File: config.mk
export PLATFORM = asap7
export DESIGN_NAME = pc_sequencer
export DESIGN_NICKNAME = d
export VERILOG_FILES = /design/src/rtl/pc_seq_pkg.sv /design/src/rtl/return_stack.sv /design/src/rtl/pc_sequencer.sv
export SDC_FILE = /design/constraint.sdc
export NUM_CORES = 1
export LEC_CHECK = 0
export BUFFER_PORTS_ARGS = -buffer_cell BUFx4_ASAP7_75t_R
export CORE_MARGIN = 1.2
export CORE_UTILIZATION = 60
export CORNER = WC
export CTS_CLUSTER_SIZE = 16
export DETAILED_ROUTE_END_ITERATION = 16
export HOLD_SLACK_MARGIN = 3.0
export PLACE_DENSITY = 0.86
export RECOVER_POWER = 25
export SKIP_LAST_GASP = 1
export SYNTH_ARGS = -nofsm -noshare
export SYNTH_HDL_FRONTEND = slang
export SYNTH_HIERARCHICAL = 1
export SYNTH_MINIMUM_KEEP_SIZE = 0
export SYNTH_SLANG_ARGS = --single-unit
export TNS_END_PERCENT = 5
File: constraint.sdc
# times in ps, capacitances in fF
create_clock -name aclk -period 900 [get_ports aclk]
set_input_delay 180 -clock aclk [delete_from_list [all_inputs] [get_ports aclk]]
set_output_delay 180 -clock aclk [all_outputs]
set_load 3 [all_outputs]
File: src/rtl/pc_seq_pkg.sv
// pc_seq_pkg: shared opcode/state types and PC width for the PC sequencer
package pc_seq_pkg;
  localparam int PC_W = 16;
  typedef enum logic [2:0] {
    NOP    = 3'd0,
    JNEAR  = 3'd1,
    JREALM = 3'd2,
    JFAR   = 3'd3,
    CALL   = 3'd4,
    RET    = 3'd5
  } op_t;
  typedef enum logic [1:0] {IDLE, RUN, FAULT} state_t;
endpackage

File: src/rtl/return_stack.sv
// return_stack: LIFO of return addresses with combinational top and synchronous clear
module return_stack
  import pc_seq_pkg::*;
#(
  parameter int DEPTH = 8,
  localparam int AW = $clog2(DEPTH)
) (
  input  logic            clk,
  input  logic            rst,
  input  logic            clear,
  input  logic            push,
  input  logic            pop,
  input  logic [PC_W-1:0] din,
  output logic [PC_W-1:0] top,
  output logic            full,
  output logic            empty,
  output logic [AW:0]     count
);
  logic [PC_W-1:0] mem [DEPTH];
  logic [AW:0]     sp;
  assign full  = sp == (AW+1)'(DEPTH);
  assign empty = sp == '0;
  assign count = sp;
  assign top   = mem[AW'(sp - 1'b1)];
  always_ff @(posedge clk or posedge rst)
    if (rst) sp <= '0;
    else if (clear) sp <= '0;
    else if (push && !full) sp <= sp + 1'b1;
    else if (pop && !empty) sp <= sp - 1'b1;
  // storage needs no reset: entries above sp are never observed
  always_ff @(posedge clk)
    if (push && !full && !clear) mem[sp[AW-1:0]] <= din;
endmodule

File: src/rtl/pc_sequencer.sv
// pc_sequencer: turns execute-stage branch requests into same-cycle PC control,
// with a return-address stack for far calls and returns
module pc_sequencer
  import pc_seq_pkg::*;
#(
  parameter int STACK_DEPTH = 8
) (
  input  logic                         aclk,
  input  logic                         areset,
  input  logic                         start,
  input  logic                         clear_fault,
  input  logic                         fetch_ready,
  input  logic                         req_valid,
  output logic                         req_ready,
  input  logic [2:0]                   req_op,
  input  logic [15:0]                  req_target,
  input  logic [15:0]                  pc_addr,
  output logic                         pc_enable,
  output logic                         pc_cjmp,
  output logic                         pc_rjmp,
  output logic [7:0]                   pc_rx_count,
  output logic [7:0]                   pc_rx_realm,
  output logic                         running,
  output logic                         fault,
  output logic                         overflow,
  output logic                         underflow,
  output logic [$clog2(STACK_DEPTH):0] depth
);
  state_t          state, state_n;
  op_t             op;
  logic [PC_W-1:0] top;
  logic            full, empty, accept, is_call, is_ret, ovf, unf, clr;
  assign op        = op_t'(req_op);
  assign running   = state == RUN;
  assign fault     = state == FAULT;
  assign req_ready = running & fetch_ready;
  assign accept    = req_ready & req_valid;
  assign is_call   = accept && op == CALL;
  assign is_ret    = accept && op == RET;
  assign ovf       = is_call && full;
  assign unf       = is_ret && empty;
  assign clr       = fault & clear_fault;
  assign pc_enable = req_ready & ~(ovf | unf);
  return_stack #(.DEPTH(STACK_DEPTH)) u_stack (
    .clk   (aclk),
    .rst   (areset),
    .clear (clr),
    .push  (is_call && !full),
    .pop   (is_ret && !empty),
    .din   (pc_addr),
    .top   (top),
    .full  (full),
    .empty (empty),
    .count (depth)
  );
  always_comb begin
    pc_cjmp     = 1'b0;
    pc_rjmp     = 1'b0;
    pc_rx_count = 8'h00;
    pc_rx_realm = 8'h00;
    if (accept && !ovf && !unf)
      case (op)
        JNEAR: begin
          pc_cjmp     = 1'b1;
          pc_rx_count = req_target[7:0];
        end
        JREALM: begin
          pc_rjmp     = 1'b1;
          pc_rx_realm = req_target[15:8];
        end
        JFAR, CALL: begin
          pc_cjmp                    = 1'b1;
          pc_rjmp                    = 1'b1;
          {pc_rx_realm, pc_rx_count} = req_target;
        end
        RET: begin
          pc_cjmp                    = 1'b1;
          pc_rjmp                    = 1'b1;
          {pc_rx_realm, pc_rx_count} = top;
        end
        default: ;
      endcase
  end
  always_comb begin
    state_n = (state == IDLE && start)         ? RUN   :
              (state == RUN && (ovf || unf))   ? FAULT :
              clr                              ? IDLE  : state;
  end
  always_ff @(posedge aclk or posedge areset)
    if (areset) state <= IDLE;
    else state <= state_n;
  always_ff @(posedge aclk or posedge areset)
    if (areset) begin
      overflow  <= 1'b0;
      underflow <= 1'b0;
    end else if (clr) begin
      overflow  <= 1'b0;
      underflow <= 1'b0;
    end else begin
      if (ovf) overflow <= 1'b1;
      if (unf) underflow <= 1'b1;
    end
endmodule

==> results.txt, run 1 <==
Placer Congestion: 0.581
Crit Path Max Fanout: 36
Top FF cell, synth: DFFHQNx1
I/O pin total: 69
die height: 15.3 um
pin slew with the least headroom to its limit: 449 ps
Critical Path End Type: primary output
R2R depth: 8
Cell Rows: 47
worst min-delay path category: input pin to asynchronous set/reset pin
failing checks: slew limit
initial core utilization: 0.612
Yosys warning count: 33
CTS sink cnt: 136
hold_buf cts: 0
Multi-input gate area: 52.7 sq um
M3 Wirelength: 968 um
hold_ws: 75.8 ps
Die Width: 15.3 um
Via-to-Cell Ratio: 7.70
WP data required: 720 ps
H-tree Lvls: 4
Synth top area share: 0.374
top cell type by total area after synthesis: DFFHQNx1
setup TNS after final layout: 0 ps
M4 routed WL: 231 um
First-pass DRT Iterations: 4
DR vias: 7114
Final Cell Area: 113 sq um
Detailed Route WL: 2.05 mm
CTS Buffer Depth: 2
Setup Skew: 10.2 ps
Pwr Density: 5740 nW/um^2
startpoint types: flop
vias in the first global route: 6482
outcome: complete, but fails checks
gr ovfl total: 0
R2R Setup Slk: 81 ps
Layout area overhead: 13.3%
pin count of the biggest net entering global routing: 37
largest cells by area after synthesis: DFFHQNx1, OA21x2, NAND2x1
Root Buffer Master: BUFx4
ys async rst share: 0.0588
syn avg cell area: 0.132 sq um
Final Non-Filler Cells: 924
worst reg2reg path startpoint: u_stack/count[1]$_DFFE_PP0P_
placed cell areas: 106 sq um
Ant. Diodes: 0
Syn Inst Count: 758
final core utilization: 0.694
Reg-to-Reg End: u_stack/mem[3][6]$_DFFE_PP_
Hold Vio Cnt, Final: 0
total track usage: 0.107
routed wire length per instance: 2.22 um
Num CTS Buffers: 17
relative slew slack: -0.404
Core ar.: 163 sq um
DP Cell Count: 886
period utilisation layout: 0.968
Post-synth top cells: DFFHQNx1, OA21x2, NAND2x1
M2 WL: 808 um
Die ar.: 234 sq um
Seq/Total Area, Yosys: 0.404
Sequential Area: 40.4 sq um
filler cell count: 775
port bufs: 68
max-slew violation count: 32
Final min period: 871 ps
remaining antenna violation count after routing: 0
Max-Cap Viols: 0
WS Path Type: flop to primary output
Post-route DRC: 0
Final HPWL DP: 1.38 mm
Achievable Freq: 1.15 GHz
endpoints failing setup: 0
CTS clock-pin slew for the worst setup and hold paths: 24 ps
synthesized flop and latch total: 136
RSZ-0062 raised after global routing: no
1st-iter DRT viols: 169
Leak: 1560 nW
nets: 858
first-pass GRT wire length: 3.22 mm
share of layout cells above drive strength 1: 0.436
CP Data Arrival Time: 691 ps
Yosys cell types: 32
worst skew pair latency: 125 ps
VDD IR max: 0.00178 V
clock tree from TritonCTS: done
most numerous cell in the Yosys netlist: DFFHQNx1
synthesized area: 99.9 sq um
-- through the flow --
| step | worst slack, ps | power [mW] |
|---|---|---|
| 2_1_floorplan | 241 | 0.445 |
| 3_3_place_gp | 133 | 0.473 |
| 3_5_place_dp | 118 | 0.477 |
| 4_1_cts | 7.10 | 0.647 |
| 5_1_grt | 8.11 | 0.666 |
| 6_report | 29.2 | 0.650 |
-- flip-flops by register name, summed over array words and instances, names as in the netlist --
| name | count |
|---|---|
| underflow | 1 |
| overflow | 1 |
| u_stack/mem | 128 |
| u_stack/count | 4 |
| state | 2 |
-- critical path: stages (launching register included) --
cell         delay, ps
DFFASRHQNx1        112
BUFx4               98
AND3x1              77
NAND2x2             26
INVx2               18
AND2x2              35
AOI21x1             24
OA21x2              54
BUFx2               42
AND2x4              32
BUFx4               42
-- cell families (layout without fill, tap and decap cells) --
logic type / Yosys count / after routing / synth area share
AOI/OAI and AO/OA: 278 / 278 / 0.293
buffers and inverters: 83 / 149 / 0.0655
DFF: 136 / 136 / 0.404
other: 2 / 8 / 0.000876
and+or+nand+nor: 259 / 259 / 0.237
-- repair_timing --
action | 4_1_cts | 5_1_grt
setup buffers | 0 | 6
pin swaps | 0 | 1
resized for setup | 1 | 1
setup endpoints to repair | 16 | 16
-- cell type report --
cell class,count,area share
flip-flops and latches,136,0.357
inverters,24,0.0106
clock inverters,7,0.00619
tie cells,8,0.00309
well taps,94,0.0242
clock buffers,25,0.0522
multi-input cells,537,0.466
repair buffers,93,0.0812
-- where the power goes --
group,switching (mW),internal [mW]
Sequential,0.0236,0.197
Clock,0.0592,0.114
Combinational,0.111,0.143
-- per-layer routing --
layer  track usage  vias to the layer above  part of all wire
M4          0.0261                       32              0.11
M7               0                        -                 0
M5          0.0236                        0             0.020
M1               -                     2731                 -
M2           0.259                     3894              0.39
M3           0.213                      457              0.47
M6               0                        0                 0
-- layout by cell type (no fill, tap or decap), types with 2 or more instances in the layout --
cell type / Yosys / final
OR3x1: 23 / 23
OA222x2: 15 / 15
AO22x1: 9 / 9
OAI21x1: 2 / 2
BUFx4: 0 / 70
NOR2x1: 38 / 38
INVx2: 5 / 5
AND3x1: 5 / 6
OR4x1: 5 / 5
AND4x2: 3 / 2
BUFx3: 18 / 2
AOI21x1: 19 / 19
INVx3: 1 / 2
AO21x1: 85 / 85
BUFx24: 0 / 4
NAND2x1: 107 / 107
AND4x1: 2 / 3
AO32x1: 10 / 10
BUFx2: 29 / 17
TIEHIx1: 2 / 8
DFFASRHQNx1: 8 / 8
OA211x2: 20 / 20
INVx5: 0 / 5
BUFx10: 0 / 19
DFFHQNx1: 128 / 128
AND2x4: 11 / 10
INVx1: 17 / 17
AND2x2: 62 / 63
OA21x2: 118 / 118
BUFx6f: 4 / 5
-- worst max-delay path by stage --
stage                                 start                      endpoint  slack [ps]  cells past startpoint
3_3_place_gp   u_stack/count[1]$_DFFE_PP0P_  u_stack/mem[6][12]$_DFFE_PP_         133                     10
4_1_cts        u_stack/count[0]$_DFFE_PP0P_                pc_rx_realm[0]           7                      9
2_1_floorplan  u_stack/count[1]$_DFFE_PP0P_                pc_rx_realm[7]         241                     10
5_1_grt        u_stack/count[1]$_DFFE_PP0P_                pc_rx_count[6]           8                     10
3_5_place_dp   u_stack/count[1]$_DFFE_PP0P_  u_stack/mem[6][13]$_DFFE_PP_         118                     10
6_report       u_stack/count[1]$_DFFE_PP0P_                pc_rx_realm[6]          29                     10
Power figures use the tool's default switching activity.
==> run 2, diff against run 1 <==
- CELL_PAD_IN_SITES_DETAIL_PLACEMENT: unset -> 0
- CELL_PAD_IN_SITES_GLOBAL_PLACEMENT: unset -> 1
- CORE_UTILIZATION: 60 -> 52
- PLACE_DENSITY: 0.86 -> 0.92
==> results.txt, run 2 (same netlist as run 1, synthesis figures left out) <==
Achievable Freq: 1.14 GHz
Num CTS Buffers: 17
CP Data Arrival Time: 701 ps
1st-iter DRT viols: 125
most frequent cells in the layout: DFFHQNx1, OA21x2, NAND2x1, AO21x1, BUFx4
CTS Buffer Depth: 2
relative slew slack: -0.525
RSZ-0062 raised after global routing: no
Multi-input gate area: 52.8 sq um
Die Width: 16.3 um
final worst slack: 19.0 ps
Leak: 1540 nW
CTS clock-pin slew for the worst setup and hold paths: 23 ps
failing checks: slew limit
WP data required: 720 ps
setup TNS after final layout: 0 ps
placed cell areas: 106 sq um
Critical Path End Type: primary output
CTS sink cnt: 136
H-tree Lvls: 4
initial core utilization: 0.537
Largest register FFs: 128
routed wire length per instance: 2.27 um
share of layout cells above drive strength 1: 0.431
Hold Vio Cnt, Final: 0
Crit Path Max Fanout: 46
VDD IR max: 0.00194 V
filler cell count: 894
hold_buf cts: 0
Layout area overhead: 12.4%
M2 WL: 843 um
Design Power: 0.641 mW
die height: 16.3 um
clock tree from TritonCTS: done
Core ar.: 186 sq um
I/O pin total: 69
Max-Cap Viols: 0
worst skew pair latency: 123 ps
Setup Fix Bufs, Post-CTS: 0
gr ovfl total: 0
worst min-delay path category: input pin to asynchronous set/reset pin
Cell Rows: 50
M4 routed WL: 204 um
Pwr Density: 5710 nW/um^2
Ant. Diodes: 0
startpoint types: flop
port bufs: 68
First-pass DRT Iterations: 3
most common cell after layout, fill and taps aside: DFFHQNx1
period utilisation layout: 0.979
WS Path Type: flop to primary output
pin count of the biggest net entering global routing: 47
Final Cell Area: 112 sq um
Setup Skew: 8.04 ps
nets: 850
first-pass GRT wire length: 3.29 mm
remaining antenna violation count after routing: 0
max-slew violation count: 32
Detailed Route WL: 2.09 mm
pin slew with the least headroom to its limit: 488 ps
highest metal used: M5
outcome: complete, but fails checks
Final Non-Filler Cells: 922
vias in the first global route: 6441
DR vias: 7049
Post-route DRC: 0
Root Buffer Master: BUFx4
Sequential Area: 40.4 sq um
total track usage: 0.0967
DP Cell Count: 890
M3 Wirelength: 1.00 mm
Final min period: 881 ps
Placer Congestion: 0.558
Place WS: 110 ps
Via-to-Cell Ratio: 7.65
endpoints failing setup: 0
Die ar.: 264 sq um
Final HPWL DP: 1.40 mm
==> run 2: changes by cell type in the layout (fill, tap and decap cells not counted), moves of 3 or more <==
cell / previous run / this run
INVx5: 5 / 1
BUFx2: 17 / 10
BUFx10: 19 / 23
BUFx6f: 5 / 2
==> run 2: worst paths after layout <==
check                                                  start                      endpoint  slack [ps]  cells past startpoint
worst max-delay path            u_stack/count[1]$_DFFE_PP0P_                pc_rx_count[4]          19                     10
worst min-delay path                                  areset          overflow$_DFFE_PP0P_          78                      2
min in group aclk                u_stack/mem[6][6]$_DFFE_PP_   u_stack/mem[6][6]$_DFFE_PP_          97                      2
worst min register to register   u_stack/mem[6][6]$_DFFE_PP_   u_stack/mem[6][6]$_DFFE_PP_          97                      2
max in group asynchronous                             areset  u_stack/count[1]$_DFFE_PP0P_         784                      2
worst max register to register  u_stack/count[0]$_DFFE_PP0P_  u_stack/mem[3][10]$_DFFE_PP_          97                      8
==> run 2: metrics by stage <==
stage | util | hold slack [ps]
2_1_floorplan | - | 93.6
3_3_place_gp | 0.571 | 95.7
3_5_place_dp | 0.571 | 95.3
4_1_cts | 0.605 | 76.8
5_1_grt | 0.604 | 72.1
6_report | 0.604 | 78.2
==> run 2: worst max-delay path: stages (launching register included) <==
cell and delay [ps]:
DFFASRHQNx1 111, BUFx3 112, AND2x2 54, AO21x1 27, OA222x2 53, AOI21x1 19
AND2x2 41, AO21x1 31, AO32x1 48, AND2x4 30, BUFx4 43
==> run 2: area by class of cell <==
type                    count  area share
multi-input cells         537       0.470
clock buffers              28      0.0526
flip-flops and latches    136       0.359
repair buffers             85      0.0751
well taps                 100      0.0260
inverters                  24      0.0106
clock inverters             4     0.00325
tie cells                   8     0.00312
==> run 2: what timing repair did <==
action,CTS,global route
resized for setup,2,1
hold endpoints to repair,0,0
setup endpoints to repair,16,1
==> run 2: power by group <==
| group | switching [mW] | leakage, nW | internal, mW |
|---|---|---|---|
| logic | 0.111 | 962 | 0.142 |
| clock network | 0.0555 | 129 | 0.109 |
| registers | 0.0242 | 445 | 0.197 |
==> run 2: layer usage <==
metal  vias to the layer above  GRT usage
M6                           0          0
M4                          36     0.0279
M1                        2715          -
M2                        3881      0.229
M7                           -          0
M3                         417      0.191
M5                           0     0.0216
==> run 3, diff against run 2 <==
- CORE_UTILIZATION: 52 -> 35
- MAX_ROUTING_LAYER: unset -> M5
- PLACE_DENSITY: 0.92 -> 0.67
==> results.txt, run 3 (same netlist as run 1, synthesis figures left out) <==
WP data required: 720 ps
CP Data Arrival Time: 699 ps
Crit Path Max Fanout: 26
Design Power: 0.628 mW
GR Util M3: 0.140
CTS sink cnt: 136
pin count of the biggest net entering global routing: 33
WS Path Type: flop to primary output
pin slew with the least headroom to its limit: 252 ps
CTS clock-pin slew for the worst setup and hold paths: 22 ps
hold_ws: 81.1 ps
DP Cell Count: 918
CP max stage cell: DFFASRHQNx1
Die ar.: 372 sq um
die height: 19.3 um
Hold Vio Cnt, Final: 0
startpoint types: flop
clock share of power: 0.234
Placer Congestion: 0.584
RSZ-0062 raised after global routing: yes
CTS Buffer Depth: 2
H-tree Lvls: 4
Max stage delay on crit path: 119 ps
port bufs: 68
1st-iter DRT viols: 148
Layout area overhead: 13.1%
nets: 857
Final HPWL DP: 1.54 mm
most frequent cells in the layout: DFFHQNx1, OA21x2, NAND2x1, AO21x1, BUFx4
Largest register FFs: 128
Sw Ratio: 0.309
gr ovfl total: 0
Critical Path End Type: primary output
net switching power: 0.194 mW
total track usage: 0.0973
max-slew violation count: 0
share of layout cells above drive strength 1: 0.438
remaining antenna violation count after routing: 0
Ant. Diodes: 0
Leak: 1540 nW
DR vias: 6887
Final Cell Area: 113 sq um
Die Width: 19.3 um
Cell Rows: 62
M3 Wirelength: 1.04 mm
I/O pin total: 69
Via-to-Cell Ratio: 7.24
M2 WL: 1.07 mm
setup TNS after final layout: 0 ps
P_int: 0.432 mW
Detailed Route WL: 2.28 mm
vias in the first global route: 6091
grt M4 use: 0.0186
placed cell areas: 107 sq um
Final Non-Filler Cells: 951
Root Buffer Master: BUFx4
routed wire length per instance: 2.40 um
filler cell count: 1434
Sequential Area: 40.4 sq um
Multi-input gate area: 52.9 sq um
first-pass GRT wire length: 3.45 mm
period utilisation layout: 0.976
worst skew pair latency: 122 ps
Core ar.: 282 sq um
Final min period: 879 ps
combinational power share: 0.414
Pwr Density: 5560 nW/um^2
worst min-delay path category: input pin to asynchronous set/reset pin
First-pass DRT Iterations: 2
Post-route DRC: 0
endpoints failing setup: 0
Setup Skew: 7.94 ps
initial core utilization: 0.354
clock tree from TritonCTS: done
relative slew slack: 0.214
Achievable Freq: 1.14 GHz
Max-Cap Viols: 0
grt M2 use: 0.190
outcome: completed
Seq pwr share: 0.352
VDD IR max: 0.00199 V
Num CTS Buffers: 17
hold_buf cts: 0
GR peak layer: M2
M4 routed WL: 140 um
most common cell after layout, fill and taps aside: DFFHQNx1
Cell Chain, Critical Path: BUFx2 > AND2x2 > AO21x1 > OA222x2 > AOI21x1 > AND2x2 > AO21x1 > AO22x1 > AND2x4 > BUFx4
## run 3: changes by cell type in the layout (fill, tap and decap cells not counted), sizes merged
cell,delta
BUF,+1
INV,+4
## run 3: metal layers
metal,vias up,share of wire
M3,268,0.45
M7,-,0
M4,37,0.061
M6,0,0
M1,2727,-
M2,3855,0.47
M5,0,0.015
## run 3: power groups by stage
stage                     registers (mW)  clock network, mW  logic, mW
after global placement             0.227                  0      0.256
after detailed placement           0.227                  0      0.256
after CTS                          0.223              0.149      0.257
after global routing               0.223              0.154      0.272
final                              0.221              0.147      0.260
after floorplan                    0.221                  0      0.225
## run 3: critical path: cells and delay by family (launching register included)
family          cells  cell delay [ps]
simple gates        3              128
buf+inv             2              147
flops               1              119
compound gates      5              177
## run 3: stage by stage
step	utilization	setup WS, ps
2_1_floorplan	-	241
3_3_place_gp	0.380	136
3_5_place_dp	0.380	136
4_1_cts	0.400	1.23
5_1_grt	0.400	-6.97
6_report	0.400	21.4
## run 3: final timing paths
| check | start | to | slack [ps] | cells past startpoint |
|---|---|---|---|---|
| setup / recovery | u_stack/count[1]$_DFFE_PP0P_ | pc_rx_realm[4] | 21 | 10 |
| hold / removal | areset | overflow$_DFFE_PP0P_ | 81 | 2 |
| setup reg to reg | u_stack/count[2]$_DFFE_PP0P_ | u_stack/mem[5][8]$_DFFE_PP_ | 178 | 9 |
| hold reg to reg | u_stack/mem[4][9]$_DFFE_PP_ | u_stack/mem[4][9]$_DFFE_PP_ | 96 | 2 |
| max in group asynchronous | areset | u_stack/count[3]$_DFFE_PP0P_ | 784 | 2 |
| min in group aclk | u_stack/mem[4][9]$_DFFE_PP_ | u_stack/mem[4][9]$_DFFE_PP_ | 96 | 2 |
## run 3: repair_timing
item	4_1_cts	5_1_grt
setup buffers	0	3
resized for setup	0	1
endpoints found under the setup margin	0	16
## run 3: layout make-up
| cell class | instances | share of cell area |
|---|---|---|
| well taps | 124 | 0.0320 |
| tie cells | 8 | 0.00310 |
| flip-flops and latches | 136 | 0.357 |
| clock buffers | 22 | 0.0418 |
| clock inverters | 8 | 0.00607 |
| inverters | 24 | 0.0107 |
| repair buffers | 92 | 0.0807 |
| multi-input cells | 537 | 0.468 |
